File: config.mk
export PLATFORM = ihp-sg13g2
export DESIGN_NAME = fredkin_updown_counter
export DESIGN_NICKNAME = d
export VERILOG_FILES = /design/src/rtl/fredkin_pkg.sv /design/src/rtl/fredkin.sv /design/src/rtl/fredkin_dff.sv /design/src/rtl/fredkin_updown_counter.sv
export SDC_FILE = /design/constraint.sdc
export NUM_CORES = 1
export LEC_CHECK = 0
export BUFFER_PORTS_ARGS = -buffer_cell sg13g2_buf_2
export CAP_MARGIN = 20
export CORE_AREA = 22 22 85 88
export CTS_BUF_LIST = sg13g2_buf_4
export CTS_CLUSTER_DIAMETER = 60
export DETAILED_ROUTE_END_ITERATION = 6
export DIE_AREA = 0 0 107 110
export PLACE_DENSITY = 0.36
export SYNTH_ARGS = -nofsm -noshare
export SYNTH_HDL_FRONTEND = slang
export SYNTH_SLANG_ARGS = --single-unit
export TNS_END_PERCENT = 5
File: constraint.sdc
create_clock -name clk -period 1 [get_ports clk]
set_clock_uncertainty 0.05 [all_clocks]
set_input_delay 0.1 -clock clk [delete_from_list [all_inputs] [get_ports clk]]
set_output_delay 0.1 -clock clk [all_outputs]
set_load 0.03 [all_outputs]
File: src/rtl/fredkin_pkg.sv
// rtl/fredkin_pkg.sv - shared constants for the Fredkin counter slice
package fredkin_pkg;

   localparam int WIDTH_MIN = 2;
   localparam int WIDTH_MAX = 16;

   // Tie-off values for gate inputs held at a fixed level
   localparam logic CONST0 = 1'b0;
   localparam logic CONST1 = 1'b1;

endpackage

File: src/rtl/fredkin.sv
// rtl/fredkin.sv - Fredkin controlled-swap primitive: p=a, q=a'b+ac, r=a'c+ab
module fredkin (
   input  logic a,
   input  logic b,
   input  logic c,
   output logic p,
   output logic q,
   output logic r
);

   assign p = a;
   assign q = (~a & b) | (a & c);
   assign r = (~a & c) | (a & b);

endmodule

File: src/rtl/fredkin_dff.sv
// rtl/fredkin_dff.sv - single-bit rising-edge register, sync active-high reset, qb via Fredkin NOT
module fredkin_dff
   import fredkin_pkg::*;
(
   input  logic clk,
   input  logic rst,
   input  logic d,
   output logic q,
   output logic qb
);

   logic q_r;
   logic not_unused_p;
   logic not_unused_q;

   always_ff @(posedge clk) begin
      if (rst) begin
         q_r <= 1'b0;
      end else begin
         q_r <= d;
      end
   end

   assign q = q_r;

   fredkin u_not (
      .a (q_r),
      .b (CONST0),
      .c (CONST1),
      .p (not_unused_p),
      .q (not_unused_q),
      .r (qb)
   );

endmodule

File: src/rtl/fredkin_updown_counter.sv
// rtl/fredkin_updown_counter.sv - up/down counter with parallel load, next-state logic built from Fredkin gates
module fredkin_updown_counter
   import fredkin_pkg::*;
#(
   parameter int WIDTH = 4
) (
   input  logic             clk,
   input  logic             rst,
   input  logic             en,
   input  logic             load,
   input  logic             up,
   input  logic [WIDTH-1:0] d,
   output logic [WIDTH-1:0] q,
   output logic [WIDTH-1:0] qb,
   output logic             tc
);

   if ((WIDTH < WIDTH_MIN) || (WIDTH > WIDTH_MAX)) begin : g_width_check
      $error("fredkin_updown_counter: WIDTH out of range");
   end

   // The toggle chain starts at en, so the final AND output is exactly the terminal count.
   for (genvar i = 0; i < WIDTH; i++) begin : g_bit
      logic t_in;
      logic t_out;
      logic chain_in;
      logic cnt_next;
      logic d_next;
      logic dir_unused_p, dir_unused_r;
      logic and_unused_p, and_unused_q;
      logic xor_unused_p, xor_unused_r;
      logic ld_unused_p,  ld_unused_r;

      if (i == 0) begin : g_first
         assign t_in = en;
      end else begin : g_rest
         assign t_in = g_bit[i-1].t_out;
      end

      // Counting up ripples through ones of q; counting down ripples through ones of qb.
      fredkin u_dir (
         .a (up),
         .b (qb[i]),
         .c (q[i]),
         .p (dir_unused_p),
         .q (chain_in),
         .r (dir_unused_r)
      );

      fredkin u_and (
         .a (t_in),
         .b (chain_in),
         .c (CONST0),
         .p (and_unused_p),
         .q (and_unused_q),
         .r (t_out)
      );

      // XOR(q, t): select the stored bit or its complement by the toggle.
      fredkin u_xor (
         .a (t_in),
         .b (q[i]),
         .c (qb[i]),
         .p (xor_unused_p),
         .q (cnt_next),
         .r (xor_unused_r)
      );

      fredkin u_ld (
         .a (load),
         .b (cnt_next),
         .c (d[i]),
         .p (ld_unused_p),
         .q (d_next),
         .r (ld_unused_r)
      );

      fredkin_dff u_dff (
         .clk (clk),
         .rst (rst),
         .d   (d_next),
         .q   (q[i]),
         .qb  (qb[i])
      );
   end

   assign tc = g_bit[WIDTH-1].t_out;

endmodule

# --- After elaboration in Yosys (flattened, before gate mapping) ---
# Index checks and enable logic that the tools add are counted.
word_totals:
  reg_bits: 4
  in_bits: 9
  out_inout_bits: 9
  elab_cells: 54
classes:
  n_bitwise: 50
ops:
  columns: ["operator", "n"]
  rows:
  - ["1-bit AND", 28]
  - ["1-bit bitwise OR", 12]
  - ["1-bit NOT", 10]

# --- Depth between registers and ports, before layout ---
# Gate-level depths: netlist of run 1.
depth:
  depth_word: 11
  depth_mapped: 4
  mapped_depth_nobuf: 4

# --- Cells and area by module ---
# A second synthesis of run 1 with hierarchy kept.
unflattened:
  cells_unflattened: 77
  area_unflattened_um2: 1183.0
modules_own_cells:
  columns: ["mod", "n_inst", "cells_each", "area_per_inst_um2", "seq_area_each_um2"]
  rows:
  - ["fredkin", 20, 3, 43.5, 0.0]
  - ["fredkin_dff", 4, 4, 76.2, 49.0]
  - ["fredkin_updown_counter", 1, 1, 7.3, 0.0]

# --- Least setup slack after synthesis of run 1 ---
# Ideal clock, no wire load.
synth_path:
  kind: "register -> output"
  startpoint: "register g_bit[0].u_dff.q_r"
  endpoint: "output port tc"
  arrival_ns: 0.725
  t_required_ns: 0.850
  slack_ns: 0.125
  path_stages_with_launch: 4
  n_path_buf: 0
  path_cell_list: "dfrbpq_1 > and4_1 > o21ai_1 > nor2_1"
synth_between:
  elab_chain_cells: 7
  elab_cells_between_ends: 8
  classes_between: "bitwise: 8"
synth_lines:
  columns: ["item", "line", "rtl"]
  rows:
  - ["start: declaration", "fredkin_dff.sv:12", "logic q_r;"]
  - ["start signal: assignment", "fredkin_dff.sv:18", "q_r <= 1'b0;"]
  - ["start signal: assignment", "fredkin_dff.sv:20", "q_r <= d;"]
  - ["1-bit NOT", "fredkin.sv:13", "assign r = (~a & c) | (a & b);"]
  - ["1-bit AND", "fredkin.sv:12", "assign q = (~a & b) | (a & c);"]
  - ["1-bit bitwise OR (*)", "fredkin.sv:12", null]
  - ["1-bit AND (*) (4 in series)", "fredkin.sv:13", null]
  - ["end: declaration", "fredkin_updown_counter.sv:15", "output logic tc"]
# Every way passes the cells marked *; elsewhere a longest branch is shown, timed or not.

# --- Final worst setup path of run 1 ---
layout_path:
  startpoint: "register g_bit[1].u_dff.q_r"
  endpoint: "output port tc"
layout_between:
  elab_chain_cells: 6
  elab_cells_between_ends: 7
  classes_between: "bitwise: 7"
layout_lines:
  columns: ["item", "line"]
  rows:
  - ["start: declaration", "fredkin_dff.sv:12"]
  - ["start signal: assignment", "fredkin_dff.sv:18"]
  - ["start signal: assignment", "fredkin_dff.sv:20"]
  - ["1-bit NOT", "fredkin.sv:13"]
  - ["1-bit AND", "fredkin.sv:12"]
  - ["1-bit bitwise OR (*)", "fredkin.sv:12"]
  - ["1-bit AND (*) (3 in series)", "fredkin.sv:13"]
# Marked as above.

==> key figures, run 1 <==
Detailed routing
  • Remaining routing DRC violations: 0
  • WL Metal2: 871 µm
  • Via count: 279
  • Metal4 wire len: 0 µm
  • Wire length on Metal3: 479 µm
  • First drt pass iteration count: 2
  • Post-DR vias/cell: 4.429
  • ANT nets after route: 0
  • Detailed Route Iter0 Violations: 8
  • Routed WL: approximately 1400 µm
  • Avg WL per Cell: between 20 and 25 µm

Cells and area
  • Antenna Cells: 0
  • Fill cell count: about 310
  • Max FFs per register: 4
  • Final #Nets: 74
  • Synthesis-to-layout area growth: 36.48%
  • Share of layout cells above drive strength 1: 38.10%

Worst setup path
  • Buf+Inv Stages, Crit Path: 1
  • CP startpoint kind: flip-flop
  • WP data required: 0.85 ns
  • Max incr delay on CP: 0.20 ns
  • CP endpoint kind: primary output
  • CP top delay family: simple AND/OR/NAND/NOR gates
  • CP Data Arrival Time: about 0.80 ns
  • Worst-path fanout max: 5
  • CP cell instances: nor4_2 > o21ai_1 > nor2_1 > buf_2
  • Crit Path Class: reg -> out
  • Worst path slowest cell: dfrbpq_2

Flow run
  • Max Cap Violations: 0

Timing
  • Worst-Margin Slew: 0.1114 ns
  • Pins over their fanout limit: 0
  • Slew Viols, Final: 0
  • Final hold violation count: 0
  • RSZ-0062 raised after global routing: no
  • Slew margin rel.: 95.56%
  • FMAX: 1.056 GHz
  • Final Critical Period: 0.9472 ns
  • Final setup fails: 0
  • Hold_ws: 0.02783 ns
  • Final period utilization: 94.72%
  • Fin Setup TNS: 0 ns

Logic synthesis
  • Area leader, netlist: dfrbpq_1
  • Avg Cell Area, Syn: 12.95 µm²
  • Post-synth top cells: buf_1, inv_1, a21oi_1, dfrbpq_1, o21ai_1
  • Ranking of synthesized cells by area: dfrbpq_1, buf_1, xnor2_1
  • Seq/Total Area, Yosys: 35.18%
  • Most frequent cell after synthesis: buf_1
  • Main synth FF type: dfrbpq_1
  • Ys Warns: 1
  • Synth top area share: 35.18%
  • Cell variety after synth: 14
  • Cell Area, Synth: 557.0 µm²
  • Cells after Synth: 43
  • #FFs+latches synth: 4

Pwr
  • Clock share of power: 30.2%
  • Combinational share of power: approximately 22%
  • Sw frac: 22.91%
  • Switch Pwr: 115.4 µW
  • Share of power burned in registers: 48.1%
  • Internal power: 388.0 µW
  • Max IR drop VDD: 1.265 mV
  • Pwr dens: ~660 nW/µm²
  • Leakage: approximately 0.2 µW

Floorplan
  • Die Ht: 110 µm
  • Die Width: around 110 µm
  • N_taps: 0
  • Number of I/O pins: 18
  • Site Rows: 17
  • Core Footprint: 4041 µm²
  • Die area: about 12,000 µm²
  • Initial core utilization: between 10% and 20%

CTS
  • H-tree depth: 1
  • TritonCTS buffer count: 3
  • Clock root cell: buf_4
  • Worst skew pair latency: 0.15 ns
  • CTS max path bufs: 2
  • Clock transition at path regs: 0.03 ns
  • CTS tree: built
  • Clock sinks: 4
  • Number of hold buffers added after CTS: 0

Outcome
  • Outcome: finished, final reports clean

GRT
  • Total global-route track usage: 1.707%
  • Total gr overflow: 0
  • Pin count of the biggest net entering global routing: 7
  • Antenna violations before repair: 0
  • Vias in the first global route: slightly above 300
  • First-pass GRT wire length: 1951 µm

Place
  • Final Wtd Congestion: 0.4629
  • Post-DP HPWL: approximately 1100 µm
  • IO Port Bufs: 17

Worst hold path
  • Hold WC Path Type: in -> reg
## path summary, 6_finish.rpt
kind | startpoint | cells after the start | endpoint | slack [ns]
worst min register to register | g_bit[3].u_dff.q$_SDFF_PP0_ | 3 | g_bit[3].u_dff.q$_SDFF_PP0_ | 0.37
worst max register to register | g_bit[1].u_dff.q$_SDFF_PP0_ | 5 | g_bit[3].u_dff.q$_SDFF_PP0_ | 0.12
worst max-delay path | g_bit[1].u_dff.q$_SDFF_PP0_ | 4 | tc | 0.05
worst min-delay path | rst | 2 | g_bit[0].u_dff.q$_SDFF_PP0_ | 0.03
## layout make-up
| type | instances | area [µm²] | share of cell area, % |
|---|---|---|---|
| Multi-Input combinational cell | 24 | 263.1 | 34.61 |
| Sequential cell | 4 | 201.4 | 26.49 |
| Timing Repair Buffer | 22 | 190.5 | 25.06 |
| Clock buffer | 3 | 43.55 | 5.728 |
| Inverter | 6 | 32.66 | 4.296 |
| Tie cell | 4 | 29.03 | 3.819 |
## logic make-up after synthesis
logic type	count (synthesis)	synth area share [%]
buf+inv	14	16.29
simple gates	11	21.17
other cells	1	1.303
compound gates	8	13.03
xor+xnor	5	13.03
flops	4	35.18
## through the flow
step                instance area, µm²  power (µW)  instances  util [%]  setup WS, ns
finish                           760.2       503.6         63     18.81       0.05276
global route                     760.2       531.0         63     18.81     0.0001276
CTS                              736.6       506.3         60     18.23      0.009869
detailed placement               675.0       345.7         55     16.70       0.09533
global placement                 675.0       346.0         55     16.70        0.1152
floorplan                        578.8       311.6         46         -        0.1245
## metal layers
| metal | track usage, % | share of wire [%] | vias to the layer above |
|---|---|---|---|
| Metal1 | - | - | 174 |
| Metal2 | 5.229 | 65 | 105 |
| Metal3 | 1.975 | 35 | 0 |
| Metal4 | 0 | 0 | 0 |
| Metal5 | 0 | 0 | - |
## layout by cell type, fill, tap and decap left out
cell	Yosys	layout
xnor2_1	3	3
nor2_1	2	2
inv_1	6	6
and4_1	1	1
tiehi	1	4
buf_2	0	17
dfrbpq_1	4	1
buf_4	0	3
buf_1	8	5
o21ai_1	4	4
xor2_1	2	2
nor3_1	3	3
dfrbpq_2	0	3
and3_1	2	2
nand2_1	2	2
nor4_2	1	1
a21oi_1	4	4
## repair_timing
| action | 4_1_cts | 5_1_grt |
|---|---|---|
| setup endpoints to repair | 1 | 1 |
| resized for setup | 2 | 1 |
| setup buffers | 2 | 3 |
| pin swaps | 0 | 1 |
## power by group through the flow
stage          sequential (µW)  clock [µW]  combinational, µW
2_1_floorplan              241           0               70.6
3_3_place_gp               243           0                103
3_5_place_dp               243           0                102
4_1_cts                    241         157                108
5_1_grt                    243         168                120
6_report                   242         152                109
No activity file was read; power rests on OpenSTA's default activity.
==> run 2, diff against run 1 <==
--- a/config.mk
+++ b/config.mk
@@ -13,7 +13,8 @@
 export DETAILED_ROUTE_END_ITERATION = 6
 export DIE_AREA = 0 0 107 110
 export PLACE_DENSITY = 0.36
+export SETUP_SLACK_MARGIN = 0.15
 export SYNTH_ARGS = -nofsm -noshare
 export SYNTH_HDL_FRONTEND = slang
 export SYNTH_SLANG_ARGS = --single-unit
-export TNS_END_PERCENT = 5
+export TNS_END_PERCENT = 30
==> run 2 against run 1 <==
Net effect:
- fmax is 2.0% higher
- count of clock-buffer cells in the layout stayed put
- cell count is 1.6% lower
- sequential share of layout area is 0.37 points lower
- sequential power hardly changed
- worst setup slack better by 0.019 ns
- global-route usage is 0.063 points higher
- hold slack better by 0.0036 ns
- critical endpoint unchanged
- largest cell class unchanged
- highest routed layer unchanged
==> key figures, run 2 (synthesized netlist as in run 1, its figures left out) <==
Outcome
  • Outcome: finished, final reports clean

Timing
  • Worst-Margin Slew: 0.1553 ns (+0.04391 ns)
  • Pins over their fanout limit: 0 (unchanged)
  • Final period utilization: 92.87% (-1.9 points)
  • Final hold violation count: 0 (unchanged)
  • Slew Viols, Final: 0 (unchanged)
  • Fin Setup TNS: 0 ns (unchanged)
  • Final Critical Period: 0.9287 ns (-0.01858 ns)
  • Final setup margin: 0.07134 ns (+0.01858 ns)
  • Final setup fails: 0 (unchanged)
  • Slew margin rel.: 93.81% (-1.8 points)
  • FMAX: 1.077 GHz (+2.0%)
  • Hold_ws: 0.03144 ns (+0.003607 ns)
  • RSZ-0062 raised after global routing: yes

Worst hold path
  • Hold WC Path Type: in -> reg
  • Hold depth: 2 (unchanged)

Cells and area
  • Share of layout cells above drive strength 1: 40.32% (+2.2 points)
  • FF/Latch Area: 201.4 µm² (unchanged)
  • Area of the multi-input gates: 266.7 µm² (+1.4%)
  • Finished Cell Area: 771.1 µm² (+1.4%)
  • Fill cell count: 297 (-3.3%)
  • Most frequent cells in the layout: buf_2, inv_1
  • Max FFs per register: 4 (unchanged)
  • Most common cell after layout, fill and taps aside: buf_2
  • Antenna Cells: 0 (unchanged)
  • Synthesis-to-layout area growth: 38.44%
  • Final #Nets: 73 (-1.4%)
  • Non-Filler Instances: 62 (-1.6%)

CTS
  • CTS max path bufs: 2 (unchanged)
  • Worst skew pair latency: 0.15 ns (about the same)
  • Clock transition at path regs: 0.03 ns (about the same)
  • Clock sinks: 4 (unchanged)
  • Number of hold buffers added after CTS: 0 (unchanged)
  • Clock root cell: buf_4
  • CTS tree: built
  • H-tree depth: 1 (unchanged)
  • TritonCTS buffer count: 3 (unchanged)

Worst setup path
  • Worst Setup SP: g_bit[2].u_dff.q$_SDFF_PP0_
  • Crit Path Class: reg -> out
  • Reg2reg setup slack: 0.11 ns (about the same)
  • R2r worst-path depth: 5 (unchanged)
  • CP endpoint kind: primary output
  • Reg2Reg Launch Point: g_bit[2].u_dff.q$_SDFF_PP0_
  • Worst-path fanout max: 3 (-2)
  • Endpoint of the worst-slack reg-to-reg timing path: g_bit[3].u_dff.q$_SDFF_PP0_
  • CP Data Arrival Time: 0.78 ns (-0.02 ns)
  • CP startpoint kind: flip-flop
  • Crit path to: tc
  • WP data required: 0.85 ns (about the same)

Flow run
  • Max Cap Violations: 0 (unchanged)

Place
  • Inst Count DP: 55 (unchanged)
  • Dpl ws: 0.07697 ns (-0.01836 ns)
  • Placed cell areas: 678.6 µm² (+0.54%)
  • Post-DP HPWL: 1084 µm (-2.9%)
  • Final Wtd Congestion: 0.4531 (-2.1%)
  • IO Port Bufs: 17 (unchanged)

GRT
  • Total global-route track usage: 1.770% (+0.063 points)
  • Vias in the first global route: 309 (+2.0%)
  • Total gr overflow: 0 (unchanged)
  • First-pass GRT wire length: 1951 µm (unchanged)
  • Antenna violations before repair: 0 (unchanged)
  • Pin count of the biggest net entering global routing: 7 (unchanged)

Floorplan
  • Site Rows: 17 (unchanged)
  • Core Footprint: 4041 µm² (unchanged)
  • Die Width: 107 µm (unchanged)
  • Die area: 11,770 µm² (unchanged)
  • N_taps: 0 (unchanged)
  • Number of I/O pins: 18 (unchanged)
  • Die Ht: 110 µm (unchanged)
  • Initial core utilization: 13.79% (unchanged)

Detailed routing
  • Detailed Route Iter0 Violations: 14 (+6)
  • Routed WL: 1301 µm (-3.6%)
  • Remaining routing DRC violations: 0 (unchanged)
  • Metal4 wire len: 0 µm (unchanged)
  • Via count: 275 (-1.4%)
  • Post-DR vias/cell: 4.435 (+0.16%)
  • ANT nets after route: 0 (unchanged)
  • First drt pass iteration count: 2 (unchanged)
  • WL Metal2: 798 µm (-8.4%)
  • Avg WL per Cell: 20.98 µm (-2.1%)
  • Wire length on Metal3: 502 µm (+4.8%)

Pwr
  • Pwr dens: 653.8 nW/µm² (-1.3%)
  • Leakage: 0.2066 µW (+0.66%)
  • Max IR drop VDD: 1.727 mV (+37%)
## run 2: power by group
part | switching (µW) | internal [µW]
Sequential | 6.59 | 234
Clock | 41.7 | 109
Combinational | 66.1 | 46.7
## run 2: worst min-delay path by stage
stage          slack, ns                     endpoint  start
2_1_floorplan       0.10  g_bit[0].u_dff.q$_SDFF_PP0_    rst
3_3_place_gp        0.19  g_bit[0].u_dff.q$_SDFF_PP0_    rst
3_5_place_dp        0.19  g_bit[0].u_dff.q$_SDFF_PP0_    rst
4_1_cts             0.03  g_bit[0].u_dff.q$_SDFF_PP0_    rst
5_1_grt             0.03  g_bit[0].u_dff.q$_SDFF_PP0_    rst
6_report            0.03  g_bit[0].u_dff.q$_SDFF_PP0_    rst
## run 2: timing repair
action,CTS,global route
setup buffers,4,0
setup endpoints to repair,3,5
pin swaps,3,0
cloned,0,0
resized for setup,5,0
## run 2: area by class of cell
type                            instances  area share [%]
Clock buffer                            3           5.647
Inverter                                6           4.235
Multi-Input combinational cell         24           34.59
Sequential cell                         4           26.12
Tie cell                                4           3.765
Timing Repair Buffer                   21           25.65
## run 2: per-stage QoR
| stage | power (µW) | utilization (%) |
|---|---|---|
| floorplan | 312.5 | - |
| global placement | 347.0 | 16.79 |
| detailed placement | 346.0 | 16.79 |
| CTS | 511.2 | 19.08 |
| global route | 537.4 | 19.08 |
| finish | 504.2 | 19.08 |
## run 2: layer usage
layer   part of all wire, %  vias up  GRT usage (%)
Metal1                    -      172              -
Metal5                    0        -              0
Metal3                   39        0          2.134
Metal4                    0        0              0
Metal2                   61      103          5.310
## run 2: worst max-delay path, cell delays in order, from the launching register on
cell and delay, ns:
dfrbpq_2 0.19, and4_1 0.16, o21ai_1 0.10, nor2_2 0.08, buf_8 0.09
==> run 3, diff against run 2 <==
--- a/config.mk
+++ b/config.mk
@@ -5,6 +5,7 @@
 export SDC_FILE = /design/constraint.sdc
 export NUM_CORES = 1
 export LEC_CHECK = 0
+export ABC_AREA = 1
 export BUFFER_PORTS_ARGS = -buffer_cell sg13g2_buf_2
 export CAP_MARGIN = 20
 export CORE_AREA = 22 22 85 88
@@ -12,7 +13,7 @@
 export CTS_CLUSTER_DIAMETER = 60
 export DETAILED_ROUTE_END_ITERATION = 6
 export DIE_AREA = 0 0 107 110
-export PLACE_DENSITY = 0.36
+export PLACE_DENSITY = 0.38
 export SETUP_SLACK_MARGIN = 0.15
 export SYNTH_ARGS = -nofsm -noshare
 export SYNTH_HDL_FRONTEND = slang
==> run 3 against run 2 <==
Net effect:
- wire length up 7.8%
- sequential cell count unchanged
- non-clock buffer count is 2 higher
- count of clock-buffer cells in the layout stayed put
- clock power about the same
- critical path type unchanged
- critical endpoint unchanged
==> key figures, run 3 <==
Outcome
  • Outcome: finished, final reports clean

Detailed routing
  • Detailed Route Iter0 Violations: 8 (-6)
  • Post-DR vias/cell: 4.380 (-1.2%)
  • Routed WL: 1403 µm (+7.8%)
  • Via count: 311 (+13%)
  • First drt pass iteration count: 2 (unchanged)
  • Remaining routing DRC violations: 0 (unchanged)
  • ANT nets after route: 0 (unchanged)
  • Avg WL per Cell: 19.76 µm (-5.8%)

Cells and area
  • Antenna Cells: 0 (unchanged)
  • Final core utilization: 20.79% (+1.7 points)
  • Most frequent cells in the layout: buf_2, buf_1, nand2_2
  • FF/Latch Area: 201.4 µm² (unchanged)
  • Share of layout cells above drive strength 1: 47.89% (+7.6 points)
  • Final #Nets: 82 (+12%)
  • Synthesis-to-layout area growth: 40.30%
  • Area of the multi-input gates: 312.1 µm² (+17%)
  • Finished Cell Area: 840.1 µm² (+8.9%)
  • Most common cell after layout, fill and taps aside: buf_2
  • Fill cell count: 304 (+2.4%)
  • Max FFs per register: 4 (unchanged)

Worst setup path
  • CP startpoint kind: flip-flop
  • R2r worst-path depth: 10 (+5)
  • Crit Path Class: reg -> out
  • CP Data Arrival Time: 0.74 ns (-0.04 ns)
  • WP data required: 0.85 ns (about the same)
  • CP endpoint kind: primary output
  • Worst-path fanout max: 3 (unchanged)

Timing
  • FMAX: 1.121 GHz (+4.1%)
  • Pins over their fanout limit: 0 (unchanged)
  • Fin Setup TNS: 0 ns (unchanged)
  • RSZ-0062 raised after global routing: yes
  • Slew Viols, Final: 0 (unchanged)
  • Slew margin rel.: 95.62% (+1.8 points)
  • Final hold violation count: 0 (unchanged)
  • Final period utilization: 89.18% (-3.7 points)
  • Final Critical Period: 0.8918 ns (-0.03683 ns)
  • Final setup fails: 0 (unchanged)
  • Worst-Margin Slew: 0.1099 ns (-0.04541 ns)

Pwr
  • Pwr dens: 621.8 nW/µm² (-4.9%)
  • Tot Pwr: 522.4 µW (+3.6%)
  • Max IR drop VDD: 8.594 mV (+400%)
  • Leakage: 0.2013 µW (-2.5%)
  • Share of power burned in registers: 46.5% (-1.3 points)
  • Sw frac: 24.25% (+1.6 points)
  • Internal power: 395.5 µW (+1.5%)
  • Combinational share of power: 24.3% (+1.9 points)
  • Clock share of power: 29.2% (-0.7 points)
  • Switch Pwr: 126.7 µW (+11%)

Floorplan
  • Number of I/O pins: 18 (unchanged)
  • N_taps: 0 (unchanged)
  • Die Width: 107 µm (unchanged)
  • Site Rows: 17 (unchanged)
  • Core Footprint: 4041 µm² (unchanged)
  • Initial core utilization: 14.82% (+1.0 points)
  • Die Ht: 110 µm (unchanged)
  • Die area: 11,770 µm² (unchanged)

Logic synthesis
  • Ranking of synthesized cells by area: dfrbpq_1, buf_1, xnor2_1
  • Cell Area, Synth: 598.8 µm² (+7.5%)
  • Seq/Total Area, Yosys: 32.73% (-2.5 points)
  • Cells after Synth: 50 (+16%)
  • Area leader, netlist: dfrbpq_1
  • #FFs+latches synth: 4 (unchanged)
  • Avg Cell Area, Syn: 11.98 µm² (-7.6%)
  • Post-synth top cells: buf_1, nand2_1
  • Ys Warns: 1 (unchanged)
  • Main synth FF type: dfrbpq_1
  • Most frequent cell after synthesis: buf_1
  • Cell variety after synth: 16 (+2)
  • Synth top area share: 32.73% (-2.5 points)

GRT
  • First-pass GRT wire length: 2044 µm (+4.8%)
  • Vias in the first global route: 307 (-0.65%)
  • Total gr overflow: 0 (unchanged)
  • Pin count of the biggest net entering global routing: 9 (+2)
  • Antenna violations before repair: 0 (unchanged)
  • Total global-route track usage: 1.815% (+0.045 points)

Place
  • IO Port Bufs: 17 (unchanged)
  • Final Wtd Congestion: 0.4791 (+5.7%)
  • Placed cell areas: 716.7 µm² (+5.6%)

Worst hold path
  • Hold depth: 3 (+1)
  • Hold WC Path Type: in -> reg

CTS
  • Clock root cell: buf_4
  • Number of hold buffers added after CTS: 0 (unchanged)
  • CTS tree: built
  • H-tree depth: 1 (unchanged)
  • TritonCTS buffer count: 3 (unchanged)
  • CTS max path bufs: 2 (unchanged)
  • Worst skew pair latency: 0.15 ns (about the same)
  • Clock sinks: 4 (unchanged)
  • Clock transition at path regs: 0.03 ns (about the same)

Flow run
  • Max Cap Violations: 0 (unchanged)
[run 3: changes by cell type after synthesis, sizes merged]
cell	before	now
a21oi	4	3
and3	2	0
and4	1	0
nand2	2	9
nand3	0	4
nor2	2	5
nor2b	0	1
nor3	3	0
nor4	1	0
xnor2	3	4
xor2	2	1
[run 3: kinds of logic (layout without fill, tap and decap cells)]
kind of cell           Yosys count  after routing  synth area share [%]
flip-flops                       4              4                 32.73
other                            1              4                 1.212
XOR/XNOR                         5              5                 12.12
AND/OR/NAND/NOR                 19             19                 26.97
AO/OA/AOI/OAI                    7              7                 10.61
buffers and inverters           14             32                 16.36
[run 3: what timing repair did]
| action | CTS | global route |
|---|---|---|
| resized for setup | 7 | 3 |
| setup buffers | 6 | 0 |
| setup endpoints to repair | 3 | 4 |
| pin swaps | 1 | 1 |
| hold endpoints to repair | 0 | 0 |
[run 3: metal layers]
layer / global-route usage [%] / wire length [µm] / vias to the layer above
Metal1: - / - / 191
Metal2: 5.351 / 883 / 120
Metal4: 0 / 0 / 0
Metal5: 0 / 0 / -
Metal3: 2.261 / 520 / 0
[run 3: critical path, stage by stage (launching register included)]
cell,delay (ns)
dfrbpq_2,0.19
inv_4,0.03
nand2_2,0.03
nand2_2,0.05
nor2_2,0.07
nand2_2,0.06
nor2_2,0.07
buf_8,0.09
[run 3: stage by stage]
stage                     std cells  setup WS, ns  hold WS, ns
after detailed placement         62        0.1367       0.2567
after global routing             71       0.04887      0.09388
after CTS                        71       0.08765      0.09379
after floorplan                  53        0.1635       0.1838
final                            71        0.1082      0.09773
after global placement           62        0.1484       0.2595
[run 3: final timing paths]
kind / to / from / slack [ns]
setup reg to reg: g_bit[3].u_dff.q$_SDFF_PP0_ / g_bit[0].u_dff.q$_SDFF_PP0_ / 0.11
setup / recovery: tc / g_bit[0].u_dff.q$_SDFF_PP0_ / 0.11
hold reg to reg: g_bit[1].u_dff.q$_SDFF_PP0_ / g_bit[1].u_dff.q$_SDFF_PP0_ / 0.33
hold / removal: g_bit[1].u_dff.q$_SDFF_PP0_ / d[1] / 0.1
[run 3: power groups by stage]
stage	Sequential, µW	Combinational [µW]	Clock (µW)
finish	243	127	152
global route	245	139	172
CTS	242	127	158
detailed placement	243	114	0
global placement	243	113	0
floorplan	241	80.7	0
[run 3: final cells by class]
class                           instances  area share [%]
Multi-Input combinational cell         31           37.15
Timing Repair Buffer                   23           25.27
Sequential cell                         4           23.97
Clock buffer                            3           5.184
Inverter                                6           4.968
Tie cell                                4           3.456
